[src/rtl/demux2x4_pingpong_pkg.sv]
// Shared constants and types for the ping-pong demultiplexer.
//   WIDTH_DEF : default data word width
//   N_LANES   : number of output lanes (only 2 is supported)
//   CNT_W     : width of the per-lane delivered-word counters
//   lane_t    : lane index type
package demux2x4_pingpong_pkg;

  localparam int unsigned WIDTH_DEF = 4;
  localparam int unsigned N_LANES   = 2;
  localparam int unsigned CNT_W     = 8;

  typedef logic lane_t;

  // Round-robin successor of a lane index.
  function automatic lane_t next_lane(input lane_t cur, input int unsigned nlanes);
    if (cur == lane_t'(nlanes - 1)) begin
      return lane_t'(0);
    end
    return lane_t'(cur + 1'b1);
  endfunction

endpackage

[src/rtl/demux2x4_pingpong_if.sv]
// Handshake bundle for the ping-pong demultiplexer.
//   I/I_valid/I_ready           : upstream word offer and acceptance
//   Ok/Ok_valid/Ok_ready (k=0,1): per-lane output words and handshakes
//   sel                         : lane receiving the next accepted word
//   count0/count1               : words delivered per lane, modulo 256
// slave is the demultiplexer's view, master the surrounding logic's view.
interface demux2x4_pingpong_if
  import demux2x4_pingpong_pkg::*;
#(
  parameter int unsigned WIDTH = WIDTH_DEF
);

  logic [WIDTH-1:0] I;
  logic             I_valid;
  logic             I_ready;
  logic [WIDTH-1:0] O0;
  logic [WIDTH-1:0] O1;
  logic             O0_valid;
  logic             O1_valid;
  logic             O0_ready;
  logic             O1_ready;
  lane_t            sel;
  logic [CNT_W-1:0] count0;
  logic [CNT_W-1:0] count1;

  modport slave (
    input  I, I_valid, O0_ready, O1_ready,
    output I_ready, O0, O1, O0_valid, O1_valid, sel, count0, count1
  );

  modport master (
    output I, I_valid, O0_ready, O1_ready,
    input  I_ready, O0, O1, O0_valid, O1_valid, sel, count0, count1
  );

endinterface

[src/rtl/demux2x4_pingpong_lane_reg.sv]
// One output lane: a single data register with full flag, plus a counter of
// words handed downstream.
//   clk, rst : clock, asynchronous active-high reset
//   load     : capture din this edge (lane becomes/stays full)
//   din      : word to capture
//   ready    : downstream consumes the held word this edge
//   data     : held word
//   valid    : lane full flag
//   count    : delivered words, wraps at 2**CNT_W
module demux2x4_pingpong_lane_reg
  import demux2x4_pingpong_pkg::*;
#(
  parameter int unsigned WIDTH = WIDTH_DEF
) (
  input  logic             clk,
  input  logic             rst,
  input  logic             load,
  input  logic [WIDTH-1:0] din,
  input  logic             ready,
  output logic [WIDTH-1:0] data,
  output logic             valid,
  output logic [CNT_W-1:0] count
);

  logic xfer;

  assign xfer = valid & ready;

  // A load wins over a drain, so a simultaneous consume-and-refill keeps the
  // lane full with the new word; data is untouched otherwise (stable stall).
  always_ff @(posedge clk or posedge rst) begin
    if (rst) begin
      data  <= '0;
      valid <= 1'b0;
    end else if (load) begin
      data  <= din;
      valid <= 1'b1;
    end else if (xfer) begin
      valid <= 1'b0;
    end
  end

  // Delivered-word counter.
  always_ff @(posedge clk or posedge rst) begin
    if (rst) begin
      count <= '0;
    end else if (xfer) begin
      count <= count + CNT_W'(1);
    end
  end

endmodule

[src/rtl/demux2x4_pingpong.sv]
// Round-robin 1-to-2 demultiplexer with one register per lane.
//   CLK, ASYNCRESET : clock, asynchronous active-high reset
//   bus             : handshake bundle (slave view), see demux2x4_pingpong_if
// Accepted words alternate lane 0, lane 1, ... regardless of stalls; I_ready
// follows only the currently selected lane.
module demux2x4_pingpong
  import demux2x4_pingpong_pkg::*;
#(
  parameter int unsigned WIDTH  = WIDTH_DEF,
  parameter int unsigned NLANES = N_LANES
) (
  input  logic                CLK,
  input  logic                ASYNCRESET,
  demux2x4_pingpong_if.slave  bus
);

  logic [NLANES-1:0] full_v;
  logic [NLANES-1:0] ready_v;
  logic              i_ready_c;
  logic              in_xfer;
  lane_t             sel_q;

  assign full_v  = {bus.O1_valid, bus.O0_valid};
  assign ready_v = {bus.O1_ready, bus.O0_ready};

  // Selected lane can take a word when empty or draining this same edge.
  assign i_ready_c   = ~ASYNCRESET & (~full_v[sel_q] | ready_v[sel_q]);
  assign in_xfer     = bus.I_valid & i_ready_c;
  assign bus.I_ready = i_ready_c;
  assign bus.sel     = sel_q;

  // Lane pointer advances on every accepted word and only then.
  always_ff @(posedge CLK or posedge ASYNCRESET) begin
    if (ASYNCRESET) begin
      sel_q <= lane_t'(0);
    end else if (in_xfer) begin
      sel_q <= next_lane(sel_q, NLANES);
    end
  end

  demux2x4_pingpong_lane_reg #(.WIDTH(WIDTH)) u_lane0 (
    .clk   (CLK),
    .rst   (ASYNCRESET),
    .load  (in_xfer & (sel_q == lane_t'(0))),
    .din   (bus.I),
    .ready (bus.O0_ready),
    .data  (bus.O0),
    .valid (bus.O0_valid),
    .count (bus.count0)
  );

  demux2x4_pingpong_lane_reg #(.WIDTH(WIDTH)) u_lane1 (
    .clk   (CLK),
    .rst   (ASYNCRESET),
    .load  (in_xfer & (sel_q == lane_t'(1))),
    .din   (bus.I),
    .ready (bus.O1_ready),
    .data  (bus.O1),
    .valid (bus.O1_valid),
    .count (bus.count1)
  );

endmodule

[src/flat_wrapper.sv]
// flat-port wrapper written by rule: the top's interface ports become plain ports
module demux2x4_pingpong_flat import demux2x4_pingpong_pkg::*;
#(
  parameter int unsigned WIDTH  = WIDTH_DEF,
  parameter int unsigned NLANES = N_LANES
)
  (CLK, ASYNCRESET, bus_I, bus_I_valid, bus_O0_ready, bus_O1_ready, bus_I_ready, bus_O0, bus_O1, bus_O0_valid, bus_O1_valid, bus_sel, bus_count0, bus_count1);
  demux2x4_pingpong_if #(.WIDTH(WIDTH)) bus_i ();
  input  logic CLK;
  input  logic ASYNCRESET;
  input wire logic [$bits(bus_i.I)-1:0] bus_I;
  input wire logic [$bits(bus_i.I_valid)-1:0] bus_I_valid;
  input wire logic [$bits(bus_i.O0_ready)-1:0] bus_O0_ready;
  input wire logic [$bits(bus_i.O1_ready)-1:0] bus_O1_ready;
  output wire logic [$bits(bus_i.I_ready)-1:0] bus_I_ready;
  output wire logic [$bits(bus_i.O0)-1:0] bus_O0;
  output wire logic [$bits(bus_i.O1)-1:0] bus_O1;
  output wire logic [$bits(bus_i.O0_valid)-1:0] bus_O0_valid;
  output wire logic [$bits(bus_i.O1_valid)-1:0] bus_O1_valid;
  output wire logic [$bits(bus_i.sel)-1:0] bus_sel;
  output wire logic [$bits(bus_i.count0)-1:0] bus_count0;
  output wire logic [$bits(bus_i.count1)-1:0] bus_count1;
  assign bus_i.I = bus_I;
  assign bus_i.I_valid = bus_I_valid;
  assign bus_i.O0_ready = bus_O0_ready;
  assign bus_i.O1_ready = bus_O1_ready;
  assign bus_I_ready = bus_i.I_ready;
  assign bus_O0 = bus_i.O0;
  assign bus_O1 = bus_i.O1;
  assign bus_O0_valid = bus_i.O0_valid;
  assign bus_O1_valid = bus_i.O1_valid;
  assign bus_sel = bus_i.sel;
  assign bus_count0 = bus_i.count0;
  assign bus_count1 = bus_i.count1;
  demux2x4_pingpong #(.WIDTH(WIDTH), .NLANES(NLANES)) u_core (.CLK(CLK), .ASYNCRESET(ASYNCRESET), .bus(bus_i));
endmodule
[config.mk]
export PLATFORM = asap7
export DESIGN_NAME = demux2x4_pingpong_flat
export DESIGN_NICKNAME = d
export VERILOG_FILES = /design/src/rtl/demux2x4_pingpong_pkg.sv /design/src/rtl/demux2x4_pingpong_if.sv /design/src/rtl/demux2x4_pingpong_lane_reg.sv /design/src/rtl/demux2x4_pingpong.sv /design/src/flat_wrapper.sv
export SDC_FILE = /design/constraint.sdc
export NUM_CORES = 1
export LEC_CHECK = 0
export BUFFER_PORTS_ARGS = -buffer_cell BUFx2_ASAP7_75t_R
export CAP_MARGIN = 5
export CELL_PAD_IN_SITES_DETAIL_PLACEMENT = 1
export CELL_PAD_IN_SITES_GLOBAL_PLACEMENT = 1
export CORE_MARGIN = 1
export CORE_UTILIZATION = 45
export CORNER = TC
export DETAILED_ROUTE_END_ITERATION = 7
export PLACE_DENSITY = 0.9
export SYNTH_ARGS = -nofsm -noshare
export SYNTH_HDL_FRONTEND = slang
export SYNTH_HIERARCHICAL = 1
export SYNTH_MINIMUM_KEEP_SIZE = 0
export SYNTH_SLANG_ARGS = --single-unit
[constraint.sdc]
# times in ps, capacitances in fF
create_clock -name CLK -period 520 [get_ports CLK]
set_input_delay 26 -clock CLK [delete_from_list [all_inputs] [get_ports CLK]]
set_output_delay 26 -clock CLK [all_outputs]
set_load 1 [all_outputs]
# Word level (Yosys, flattened, before mapping)
# Cells that the tools add are included.
# op_classes
addsub	3
magnitude_cmp	1
mux	12
n_bitwise	10
n_reduce_logical	2
# ops
operator	count
adder 8 x 1 -> 8 bit (second input constant)	2
2-to-1 mux 1 bit	12
AND 1 bit	6
nonzero test 2 bit	2
inverter 1 bit	3
less-than comparator 1 x 2 -> 1 bit (second input constant)	1
adder 1 bit (second input constant)	1
bitwise OR 1 bit	1
# totals
register_bits	27
in_bits	9
out_inout_bits	28
elab_cells	35

# Depth between registers and ports, before layout
# Gate-level depths: netlist of the first run.
# logic_depth
depth_word	8
ltp_mapped	7

# Hierarchy
# Netlist of the first run, hierarchy kept.
# by_module_without_submodules
mod	instances	cells_per_inst	area_per_inst_um2
demux2x4_pingpong_lane_reg	2	55	8.500
demux2x4_pingpong	1	16	1.720

# Worst setup path before layout of the first run
# No wires, ideal clock.
# synth_path
path_kind	register to register
from	reg u_core.u_lane1.valid
to	reg u_core.u_lane1.data[0]
arrival_time_ps	209.0
t_required_ps	501.0
path_slack_ps	292.0
stages_incl_launch_ff	7
synth_period_minus_slack_ps	228.0
cell_sequence	DFFASRHQNx1 INVx1 INVx1 OA211x2 BUFx6f INVx1 OA21x2
# synth_via
elab_chain_cells	7
# synth_rtl
element	line_no	text
start: declaration	demux2x4_pingpong_lane_reg.sv:21	output logic valid,
start signal: assignment	demux2x4_pingpong_lane_reg.sv:34	valid <= 1'b0;
start signal: assignment	demux2x4_pingpong_lane_reg.sv:37	valid <= 1'b1;
start signal: assignment	demux2x4_pingpong_lane_reg.sv:39	valid <= 1'b0;
2-to-1 mux 1 bit (not written as such) (2 in a row)	demux2x4_pingpong.sv:27	assign i_ready_c = ~ASYNCRESET & (~full_v[sel_q] | ready_v[sel_q]);
inverter 1 bit	demux2x4_pingpong.sv:27	
bitwise OR 1 bit	demux2x4_pingpong.sv:27	
AND 1 bit	demux2x4_pingpong.sv:27	
AND 1 bit	demux2x4_pingpong.sv:28	assign in_xfer = bus.I_valid & i_ready_c;
AND 1 bit	demux2x4_pingpong.sv:55	.load (in_xfer & (sel_q == lane_t'(1))),
end signal: assignment	demux2x4_pingpong_lane_reg.sv:36	data <= din;
end: declaration	demux2x4_pingpong_lane_reg.sv:20	output logic [WIDTH-1:0] data,
# Every way passes these cells. The select of a mux whose other input is x is not followed.
# A chain may end at the register's enable or synchronous reset.

# Worst setup path after layout of the first run
# layout_path
from	reg u_core.u_lane1.valid
to	out bus_I_ready
# layout_via
elab_chain_cells	5
# layout_rtl
element	line_no	text
2-to-1 mux 1 bit (not written as such) (2 in a row)	demux2x4_pingpong.sv:27	
inverter 1 bit	demux2x4_pingpong.sv:27	
bitwise OR 1 bit	demux2x4_pingpong.sv:27	
AND 1 bit	demux2x4_pingpong.sv:27	
end: declaration	flat_wrapper.sv:15	output wire logic [$bits(bus_i.I_ready)-1:0] bus_I_ready;
# Every way passes these cells. The select of a mux whose other input is x is not followed.

==> impl_metrics.csv, run 1 <==
group,metric,value,unit
run_status,status,"complete, no violations",
timing,setup_tns,0,ps
floorplanning,num_rows,23,
synthesis,ys_types,19,
synthesis,synth_compound_area_frac,0.106,
timing,fin_crit_sh,0.534,
hold_path,min_to,"u_core/bus.sel",
grt,first_global_vias,1333,
setup_path,r2r_start,"u_core/u_lane0/valid",
setup_path,cp_common_cell,"INVx1",
setup_path,cp_slowest_stage_delay,74,ps
floorplanning,coreArea,39.6,um2
timing,setup_viol,0,
synthesis,async_flop_share,1.00,
timing,finClkSkew,5.46,ps
hold_path,worstHoldPathType,"input pin to flop",
timing,max_freq,3600,MHz
timing,tightest_slew,112,ps
cts,cts_max_level,1,
cts,cts_setup_buffers,0,
floorplanning,die_w,8.45,um
timing,report.final.slew_viol_count,0,
power,powerDensity,10600,nW/um2
place,gp_congestion,0.471,
power,ir_worst_vdd,3.13,mV
synthesis,synth_comb_area_leader,"simple AND/OR/NAND/NOR gates",
final_layout,drive_above_1_share,0.371,
cts,cts_buffers,3,
floorplanning,die_y,8.45,um
setup_path,cp_cell_sequence,"INVx1 > INVx1 > OR3x1 > OA211x2 > BUFx2",
timing,worst_slack,242,ps
setup_path,cp.arrival,252,ps
synthesis,synthXorXnorAreaFrac,0.106,
grt,grt_use_total,0.0666,
setup_path,ff2ff_path_depth,5,
routing,firstDrtPassIters,2,
synthesis,synth-simple-area-share,0.139,
routing,wl,355,um
grt,grt_max_degree,16,
setup_path,worstSetupPathType,"flop to primary output",
synthesis,synth_top_area_cell,"DFFASRHQNx1",
synthesis,synth_fa_ha_area_frac,0,
grt,grt_pass1_wl,594,um
cts,cts_root_buf,"BUFx2",
synthesis,avgSynthCellArea,0.149,um2
setup_path,path_depth,5,
final_layout,regArea,10.2,um2
hold_path,hold_start,"bus_I_valid",
final_layout,fillCellCount,317,
synthesis,netlist_area,18.7,um2
grt,grt_overflow,0,
synthesis,synth_cells,126,
routing,vias_per_cell,5.14,
setup_path,critPathTopFamily,"flip-flops",
synthesis,ys_seq_elements,27,
place,place.port_buffers,36,
final_layout,final_util,0.622,
routing,drc,0,
setup_path,cp-end-kind,"primary output",
routing,ant_nets,0,
final_layout,multiInputGateArea,6.56,um2
run,cap_viol_max_count,0,
setup_path,worst_setup_path_start_kind,"flop",
final_layout,nNetsFinal,207,
cts,clock_latency,52,ps
floorplanning,dieArea,71.4,um2
cts,cts_tree,"done",
timing,min_period,278,ps
synthesis,ys_top_cells_by_count,"35 x INVx1, 27 x DFFASRHQNx1, 9 x NAND2x1",
cts,cts.clk_slew.worst_paths,47,ps
synthesis,ys.flop_type,"DFFASRHQNx1",
setup_path,r2r_end,"u_core/u_lane0/data[1]",
synthesis,synth_top_area_share,0.547,
power,p_leak,14.6,nW
setup_path,worst-path-buf-inv,3,
place,pre_cts_ws,284,ps
hold_path,hold_depth,3,
place,dpl.hpwl,294,um
setup_path,ff2ff_setup_slack,278,ps
synthesis,yosysMostFrequentCell,"INVx1",
setup_path,cp.required,494,ps
cts,cts_buffer_depth,2,
routing,wire_per_inst,1.46,um
final_layout,diodes,0,
timing,rsz0062_at_grt,"no",
timing,slew_headroom,0.651,
synthesis,synth_area_leaders,"DFFASRHQNx1 55%, INVx1 8.2%, XNOR2x2 6.9%, OA21x2 4.4%, NAND2x1 4.2%",
floorplanning,start_util,0.473,
routing,dr_total_vias,1250,
routing,first_iter_violations,45,
final_layout,syn_to_final_growth,31.4,%
synthesis,yosysSeqAreaShare,0.547,
floorplanning,ioPinCount,37,
cts,clkSinkCount,27,
synthesis,ys_warn_count,35,
setup_path,cp_max_fo,4,
timing,hold_violations,0,
setup_path,slowest_stage,"DFFASRHQNx1",
[report_power, final]
| group | switching (mW) | internal, mW | leakage [nW] | total [mW] |
|---|---|---|---|---|
| Combinational | 0.0449 | 0.0592 | 9.17 | 0.104 |
| Sequential | 0.0252 | 0.0984 | 4.93 | 0.124 |
| Clock | 0.0186 | 0.0141 | 0.512 | 0.0327 |
| Total | 0.0887 | 0.172 | 14.6 | 0.260 |
[layer usage]
layer	share of wire	vias up	wire length, um	global-route usage
M3	0.52	57	185	0.146
M1	-	489	-	-
M7	0	-	0	0
M5	0.059	0	21	0.0302
M4	0.085	23	30	0.0180
M2	0.33	681	117	0.131
M6	0	0	0	0
[timing repair]
action                    4_1_cts  5_1_grt
resized for setup               0        0
hold buffers                    8        0
hold endpoints to repair       11        0
[stage by stage]
step	hold WS (ps)	area, um2	cells	power, mW
finish	1.97	24.6	243	0.260
global route	1.33	24.6	243	0.271
CTS	2.43	24.6	243	0.262
detailed placement	35.2	23.6	231	0.231
global placement	34.2	23.6	231	0.226
floorplan	9.20	19.8	150	0.190
[flip-flops by register name, summed over array words and instances (netlist names)]
name and flops:
u_core/u_lane1/valid 1, u_core/u_lane0/count 8, u_core/u_lane0/valid 1, u_core/u_lane0/data 4, u_core/u_lane1/data 4, u_core/bus.sel 1
u_core/u_lane1/count 8
[worst reg2reg max path: stages, from the launching register on]
cell and delay (ps):
DFFASRHQNx1 73, INVx1 30, AO211x2 41, NOR2x1 14
INVx1 37, OA21x2 35
[layout by cell type (no fill, tap or decap)]
master	synthesis	final
AND2x2	4	4
AO211x2	1	1
AO21x1	4	4
AOI21x1	1	1
BUFx10	0	1
BUFx2	0	47
DFFASRHQNx1	27	27
INVx1	35	35
INVx2	2	2
NAND2x1	9	9
NOR2x1	4	4
OA211x2	2	2
OA21x2	8	8
OAI21x1	2	2
OR3x1	5	5
OR4x1	2	2
OR5x1	4	4
TIEHIx1	3	27
XNOR2x1	4	4
XNOR2x2	8	8
[how the worst max path moves through the flow]
stage | start | end
after floorplan | u_core/u_lane1/valid | u_core/u_lane1/data[0]
after global placement | u_core/u_lane0/valid | u_core/u_lane0/data[3]
after detailed placement | u_core/u_lane0/valid | u_core/u_lane0/data[0]
after CTS | u_core/u_lane1/valid | bus_I_ready
after global routing | u_core/u_lane1/valid | bus_I_ready
final | u_core/u_lane1/valid | bus_I_ready
[final cells by class]
type | instances | share of cell area
Tap cell | 46 | 0.0545
Inverter | 37 | 0.0670
Tie cell | 27 | 0.0480
Timing Repair Buffer | 44 | 0.130
Multi-Input combinational cell | 58 | 0.267
Sequential cell | 27 | 0.416
Clock buffer | 4 | 0.0172
[kinds of logic after synthesis]
group / Yosys count
simple gates: 28
other cells: 3
flops: 27
buf+inv: 38
xor+xnor: 12
compound gates: 18
Note: power is estimated with default switching activity, not from simulation.
==> inputs of run 2 (changes only) <==
--- a/config.mk
+++ b/config.mk
@@ -5,15 +5,16 @@
 export SDC_FILE = /design/constraint.sdc
 export NUM_CORES = 1
 export LEC_CHECK = 0
+export ABC_AREA = 1
 export BUFFER_PORTS_ARGS = -buffer_cell BUFx2_ASAP7_75t_R
 export CAP_MARGIN = 5
 export CELL_PAD_IN_SITES_DETAIL_PLACEMENT = 1
 export CELL_PAD_IN_SITES_GLOBAL_PLACEMENT = 1
 export CORE_MARGIN = 1
-export CORE_UTILIZATION = 45
+export CORE_UTILIZATION = 40
 export CORNER = TC
 export DETAILED_ROUTE_END_ITERATION = 7
-export PLACE_DENSITY = 0.9
+export PLACE_DENSITY = 0.83
 export SYNTH_ARGS = -nofsm -noshare
 export SYNTH_HDL_FRONTEND = slang
 export SYNTH_HIERARCHICAL = 1
==> constraint.sdc (replaced) <==
# times in ps, capacitances in fF
create_clock -name CLK -period 230 [get_ports CLK]
set_input_delay 11.5 -clock CLK [delete_from_list [all_inputs] [get_ports CLK]]
set_output_delay 11.5 -clock CLK [all_outputs]
set_load 1 [all_outputs]
==> impl_metrics.csv, run 2 <==
group,metric,value,unit
run_status,status,"complete, no violations",
place,pre_cts_ws,5.04,ps
timing,timing.hold.ws,3.55,ps
power,power_frac_clock,0.103,
routing,dr_total_vias,1454,
grt,grt_pass1_wl,670,um
floorplanning,num_rows,27,
cts,clkSinkCount,27,
synthesis,synth_top_area_share,0.457,
synthesis,yosysSeqAreaShare,0.457,
place,place_inst,265,
synthesis,ys_warn_count,35,
final_layout,syn_to_final_growth,32.2,%
final_layout,drive_above_1_share,0.491,
timing,setup_viol,0,
power,ir_worst_vdd,3.76,mV
floorplanning,die_w,9.48,um
routing,drc,0,
power,p_leak,19.6,nW
timing,tightest_slew,118,ps
place,place_area,27.9,um2
synthesis,synth_area_leaders,"DFFASRHQNx1 46%, NOR2x2 7.8%, AO21x1 4.7%, NOR2x1 4.7%, INVx1 3.9%",
setup_path,r2r_start,"u_core/bus.sel",
grt,grt_use_total,0.0575,
routing,wl,382,um
setup_path,worstSetupPathType,"flop to flop",
power,switchingPower,297,uW
timing,worst_slack,4.90,ps
timing,max_freq,4440,MHz
grt,grt_max_degree,16,
power,seqPwrFrac,0.418,
place,gp_congestion,0.514,
setup_path,cp.required,281,ps
routing,first_iter_violations,18,
synthesis,ys_seq_elements,27,
setup_path,worst_setup_path_start_kind,"flop",
floorplanning,dieArea,89.9,um2
synthesis,ys.flop_type,"DFFASRHQNx1",
setup_path,cp.arrival,276,ps
synthesis,netlist_area,22.4,um2
timing,report.final.slew_viol_count,0,
floorplanning,ioPinCount,37,
floorplanning,die_y,9.48,um
timing,hold_violations,0,
routing,wire_per_inst,1.34,um
power,total_power,717,uW
synthesis,synth_cells,148,
final_layout,final_common_cell,"BUFx2",
hold_path,worstHoldPathType,"input pin to flop",
power,powerDensity,24200,nW/um2
synthesis,yosysMostFrequentCell,"DFFASRHQNx1",
final_layout,largestRegisters,"u_core/u_lane0/count: 8 flops, u_core/u_lane1/count: 8 flops",
setup_path,cp-end-kind,"flop",
cts,cts.clk_slew.worst_paths,45,ps
place,dpl.hpwl,317,um
grt,first_global_vias,1518,
final_layout,final_cells,286,
cts,clock_latency,51,ps
setup_path,setup.worst_path.start,"u_core/bus.sel",
power,sw_frac_of_total,0.415,
final_layout,nNetsFinal,242,
hold_path,hold_start,"bus_O0_ready",
cts,cts_buffers,3,
synthesis,async_flop_share,1.00,
timing,setup_tns,0,ps
final_layout,diodes,0,
setup_path,cp_max_fo,9,
floorplanning,start_util,0.412,
routing,ant_nets,0,
grt,grt_overflow,0,
timing,fin_crit_sh,0.979,
cts,cts_resized,0,
final_layout,final_util,0.545,
routing,vias_per_cell,5.08,
timing,finClkSkew,4.97,ps
floorplanning,coreArea,54.3,um2
power,p_int,420,uW
cts,cts_max_level,1,
synthesis,avgSynthCellArea,0.151,um2
run,cap_viol_max_count,0,
power,power_frac_comb,0.480,
synthesis,ys_top_cells_by_count,"27 x DFFASRHQNx1, 20 x INVx1, 12 x AO21x1, 12 x NOR2x1, 12 x NOR2x2",
timing,rsz0062_at_grt,"yes",
final_layout,final_cell_mix,"55 x BUFx2, 27 x DFFASRHQNx1, 27 x TIEHIx1",
timing,min_period,225,ps
timing,slew_headroom,0.633,
cts,cts_root_buf,"BUFx2",
final_layout,final_area,29.6,um2
cts,cts_buffer_depth,2,
place,place.port_buffers,36,
cts,cts_tree,"done",
synthesis,synth_top_area_cell,"DFFASRHQNx1",
synthesis,ys_types,25,
routing,firstDrtPassIters,2,
==> run 2: cell count changes in the layout (fill, tap and decap cells not counted), sizes merged, moves of 4 or more <==
cell	delta
OR5	-4
NOR3	+5
BUF	+14
XOR2	+6
XNOR2	-12
AO21	+8
OA21	-6
AOI21	+6
NOR2	+20
OR3	-5
==> run 2: cell families after synthesis <==
logic type / Yosys count / synth area share
other: 3 / 0.00586
buffers and inverters: 39 / 0.0990
DFF: 27 / 0.457
AOI/OAI and AO/OA: 22 / 0.0977
and+or+nand+nor: 51 / 0.296
xor gates and xnor gates: 6 / 0.0443
==> run 2: area by class of cell <==
class / count / area (um2)
timing repair buffer: 58 / 4.32
tie: 27 / 1.18
inverter: 37 / 2.07
tap: 54 / 1.57
multi-input combinational: 79 / 9.80
fill: 399 / 24.7
sequential: 27 / 10.2
clock buffer: 4 / 0.423
==> run 2: final timing paths <==
check	slack, ps	cells past startpoint	endpoint
min in group asynchronous	13	4	u_core/u_lane0/count[1]
max	5	6	u_core/u_lane0/data[0]
min	4	4	u_core/u_lane0/valid
max in group asynchronous	186	6	u_core/bus.sel
max reg2reg	5	6	u_core/u_lane0/data[0]
min reg2reg	59	1	u_core/u_lane1/count[6]
==> run 2: layer usage <==
layer | routed length (um) | global-route usage
M2 | 149 | 0.131
M3 | 183 | 0.110
M4 | 32 | 0.0193
M5 | 16 | 0.0226
M6 | 0 | 0
M7 | 0 | 0
==> run 2: timing repair <==
action / 4_1_cts / 5_1_grt
endpoints found under the setup margin: 0 / 5
setup buffers: 0 / 1
endpoints found under the hold margin: 40 / 0
hold buffers: 16 / 0
==> run 2: power by group through the flow <==
stage / registers (mW) / logic [mW] / clock network (mW)
6_report: 0.299 / 0.344 / 0.0737
5_1_grt: 0.304 / 0.366 / 0.0781
3_3_place_gp: 0.304 / 0.338 / 0
2_1_floorplan: 0.299 / 0.245 / 0
3_5_place_dp: 0.306 / 0.342 / 0
4_1_cts: 0.300 / 0.347 / 0.0752
==> run 2: worst max-delay path: stages, from the launching register on <==
cell	delay (ps)
DFFASRHQNx1	83
NAND2x1	21
OAI21x1	16
NOR2x2	15
AND3x2	45
NOR2x1	19
AO21x1	24
==> inputs of run 3 (changes only) <==
--- a/config.mk
+++ b/config.mk
@@ -5,16 +5,15 @@
 export SDC_FILE = /design/constraint.sdc
 export NUM_CORES = 1
 export LEC_CHECK = 0
-export ABC_AREA = 1
 export BUFFER_PORTS_ARGS = -buffer_cell BUFx2_ASAP7_75t_R
 export CAP_MARGIN = 5
 export CELL_PAD_IN_SITES_DETAIL_PLACEMENT = 1
 export CELL_PAD_IN_SITES_GLOBAL_PLACEMENT = 1
 export CORE_MARGIN = 1
-export CORE_UTILIZATION = 40
+export CORE_UTILIZATION = 38
 export CORNER = TC
 export DETAILED_ROUTE_END_ITERATION = 7
-export PLACE_DENSITY = 0.83
+export PLACE_DENSITY = 0.82
 export SYNTH_ARGS = -nofsm -noshare
 export SYNTH_HDL_FRONTEND = slang
 export SYNTH_HIERARCHICAL = 1
==> impl_metrics.csv, run 3 (synthesis gave the netlist of run 1 again) <==
group,metric,value,unit
setup_path,cp.required,219,ps
run,cap_viol_max_count,0,
routing,ant_nets,0,
final_layout,syn_to_final_growth,38.7,%
setup_path,ff2ff_path_depth,4,
final_layout,nNetsFinal,224,
grt,grt_max_degree,15,
power,switchingPower,201,uW
routing,vias_per_cell,4.92,
routing,dr_total_vias,1300,
cts,cts_tree,"done",
floorplanning,num_rows,25,
setup_path,cp_cell_sequence,"INVx1 > INVx1 > OR3x1 > OA211x2 > BUFx3",
routing,wl,352,um
final_layout,fillCellCount,368,
timing,timing.hold.ws,2.54,ps
grt,grt_overflow,0,
grt,grt_use_total,0.0568,
timing,min_period,246,ps
floorplanning,ioPinCount,37,
final_layout,drive_above_1_share,0.421,
cts,cts.clk_slew.worst_paths,44,ps
place,place.port_buffers,36,
timing,finClkSkew,4.23,ps
timing,tightest_slew,110,ps
final_layout,diodes,0,
grt,first_global_vias,1338,
power,ir_worst_vdd,3.98,mV
power,p_leak,16.2,nW
setup_path,cp_common_cell,"INVx1",
hold_path,worstHoldPathType,"input pin to asynchronous set/reset pin",
floorplanning,start_util,0.398,
timing,worst_slack,-16.1,ps
power,sw_frac_of_total,0.341,
setup_path,cp-end-kind,"primary output",
routing,wire_per_inst,1.33,um
timing,fin_crit_sh,1.07,
setup_path,cp_max_fo,2,
routing,drc,0,
grt,grt_pass1_wl,584,um
timing,rsz0062_at_grt,"yes",
setup_path,worst_setup_path_start_kind,"flop",
place,pre_cts_ws,8.57,ps
setup_path,slowest_stage,"DFFASRHQNx1",
power,power_frac_clock,0.097,
power,p_int,389,uW
timing,hold_violations,0,
routing,first_iter_violations,4,
timing,report.final.slew_viol_count,0,
setup_path,cp_slowest_stage_delay,71,ps
run_status,violations,"setup timing",
floorplanning,dieArea,81.3,um2
cts,clkSinkCount,27,
place,gp_congestion,0.508,
place,dpl.hpwl,287,um
cts,clock_latency,50,ps
final_layout,final_common_cell,"BUFx2",
floorplanning,die_y,9.02,um
cts,cts_root_buf,"BUFx2",
timing,slew_headroom,0.657,
power,seqPwrFrac,0.469,
final_layout,largestRegisters,"u_core/u_lane0/count: 8 flops, u_core/u_lane1/count: 8 flops",
final_layout,final_cell_mix,"55 x BUFx2, 35 x INVx1, 27 x DFFASRHQNx1, 27 x TIEHIx1, 10 x BUFx3",
setup_path,r2r_end,"u_core/u_lane1/count[7]",
cts,cts_buffer_depth,2,
setup_path,cp.arrival,235,ps
floorplanning,coreArea,47.0,um2
cts,cts_max_level,1,
floorplanning,die_w,9.02,um
setup_path,ff2ff_setup_slack,-5,ps
cts,cts_buffers,3,
setup_path,worstSetupPathType,"flop to primary output",
timing,setup_viol,3,
power,power_frac_comb,0.434,
power,powerDensity,22700,nW/um2
routing,firstDrtPassIters,2,
setup_path,r2r_start,"u_core/u_lane1/valid",
run_status,status,"finished, violations left",
timing,max_freq,4060,MHz
==> run 3: cell count changes in the layout (fill, tap and decap cells not counted), moves of 5 or more <==
cell	change
AOI21x1	-6
INVx3	-5
OR3x1	+5
INVx1	+15
OA21x2	+6
NOR2x2	-12
NOR2x1	-8
NAND2x2	-6
INVx2	-7
AO21x1	-8
XNOR2x2	+8
==> run 3: layout make-up <==
class / instances / area, um2 / area share
clock buffer: 4 / 0.292 / 0.0112
inverter: 37 / 1.65 / 0.0634
multi-input combinational: 58 / 6.56 / 0.253
sequential: 27 / 10.2 / 0.394
tap: 50 / 1.46 / 0.0561
tie: 27 / 1.18 / 0.0455
timing repair buffer: 61 / 4.59 / 0.177
==> run 3: what timing repair did <==
| action | CTS | global route |
|---|---|---|
| endpoints found under the setup margin | 1 | 5 |
| endpoints found under the hold margin | 40 | 0 |
| setup buffers | 1 | 2 |
| hold buffers | 16 | 0 |
| pin swaps | 0 | 0 |
| resized for setup | 1 | 0 |
==> run 3: stage by stage <==
stage | power (mW) | area, um2 | util | cells | setup TNS, ps
floorplan | 0.431 | 19.8 | - | 150 | 0
global placement | 0.524 | 24.2 | 0.515 | 241 | 0
detailed placement | 0.532 | 24.2 | 0.515 | 241 | 0
CTS | 0.592 | 25.8 | 0.549 | 262 | -19.9
global route | 0.614 | 26.0 | 0.552 | 264 | -37.0
finish | 0.590 | 26.0 | 0.552 | 264 | -21.0
==> run 3: how the worst max path moves through the flow <==
stage | depth (start not counted) | from | endpoint | slack, ps
5_1_grt | 5 | u_core/u_lane1/valid | bus_I_ready | -23
4_1_cts | 5 | u_core/u_lane1/valid | bus_I_ready | -20
6_report | 5 | u_core/u_lane1/valid | bus_I_ready | -16
3_5_place_dp | 4 | u_core/bus.sel | u_core/u_lane1/data[2] | 9
3_3_place_gp | 5 | u_core/u_lane1/valid | u_core/u_lane1/data[2] | 12
2_1_floorplan | 6 | u_core/u_lane1/valid | u_core/u_lane1/data[0] | 2
==> run 3: layer usage <==
layer / wire length (um) / global-route usage
M4: 23 / 0.0167
M2: 127 / 0.111
M5: 20 / 0.0234
M7: 0 / 0
M3: 181 / 0.124
M6: 0 / 0
==> run 3: power by group through the flow <==
| stage | combinational, mW | clock (mW) | sequential (mW) |
|---|---|---|---|
| global route | 0.271 | 0.0621 | 0.282 |
| detailed placement | 0.250 | 0 | 0.282 |
| CTS | 0.257 | 0.0581 | 0.277 |
| finish | 0.256 | 0.0572 | 0.277 |
| global placement | 0.245 | 0 | 0.279 |
| floorplan | 0.155 | 0 | 0.275 |
==> run 3: critical path: cells and delay by family, from the launching register on <==
family	cells	cell delay, ps
flops	1	71
buf+inv	3	50
compound gates	1	35
simple gates	1	28
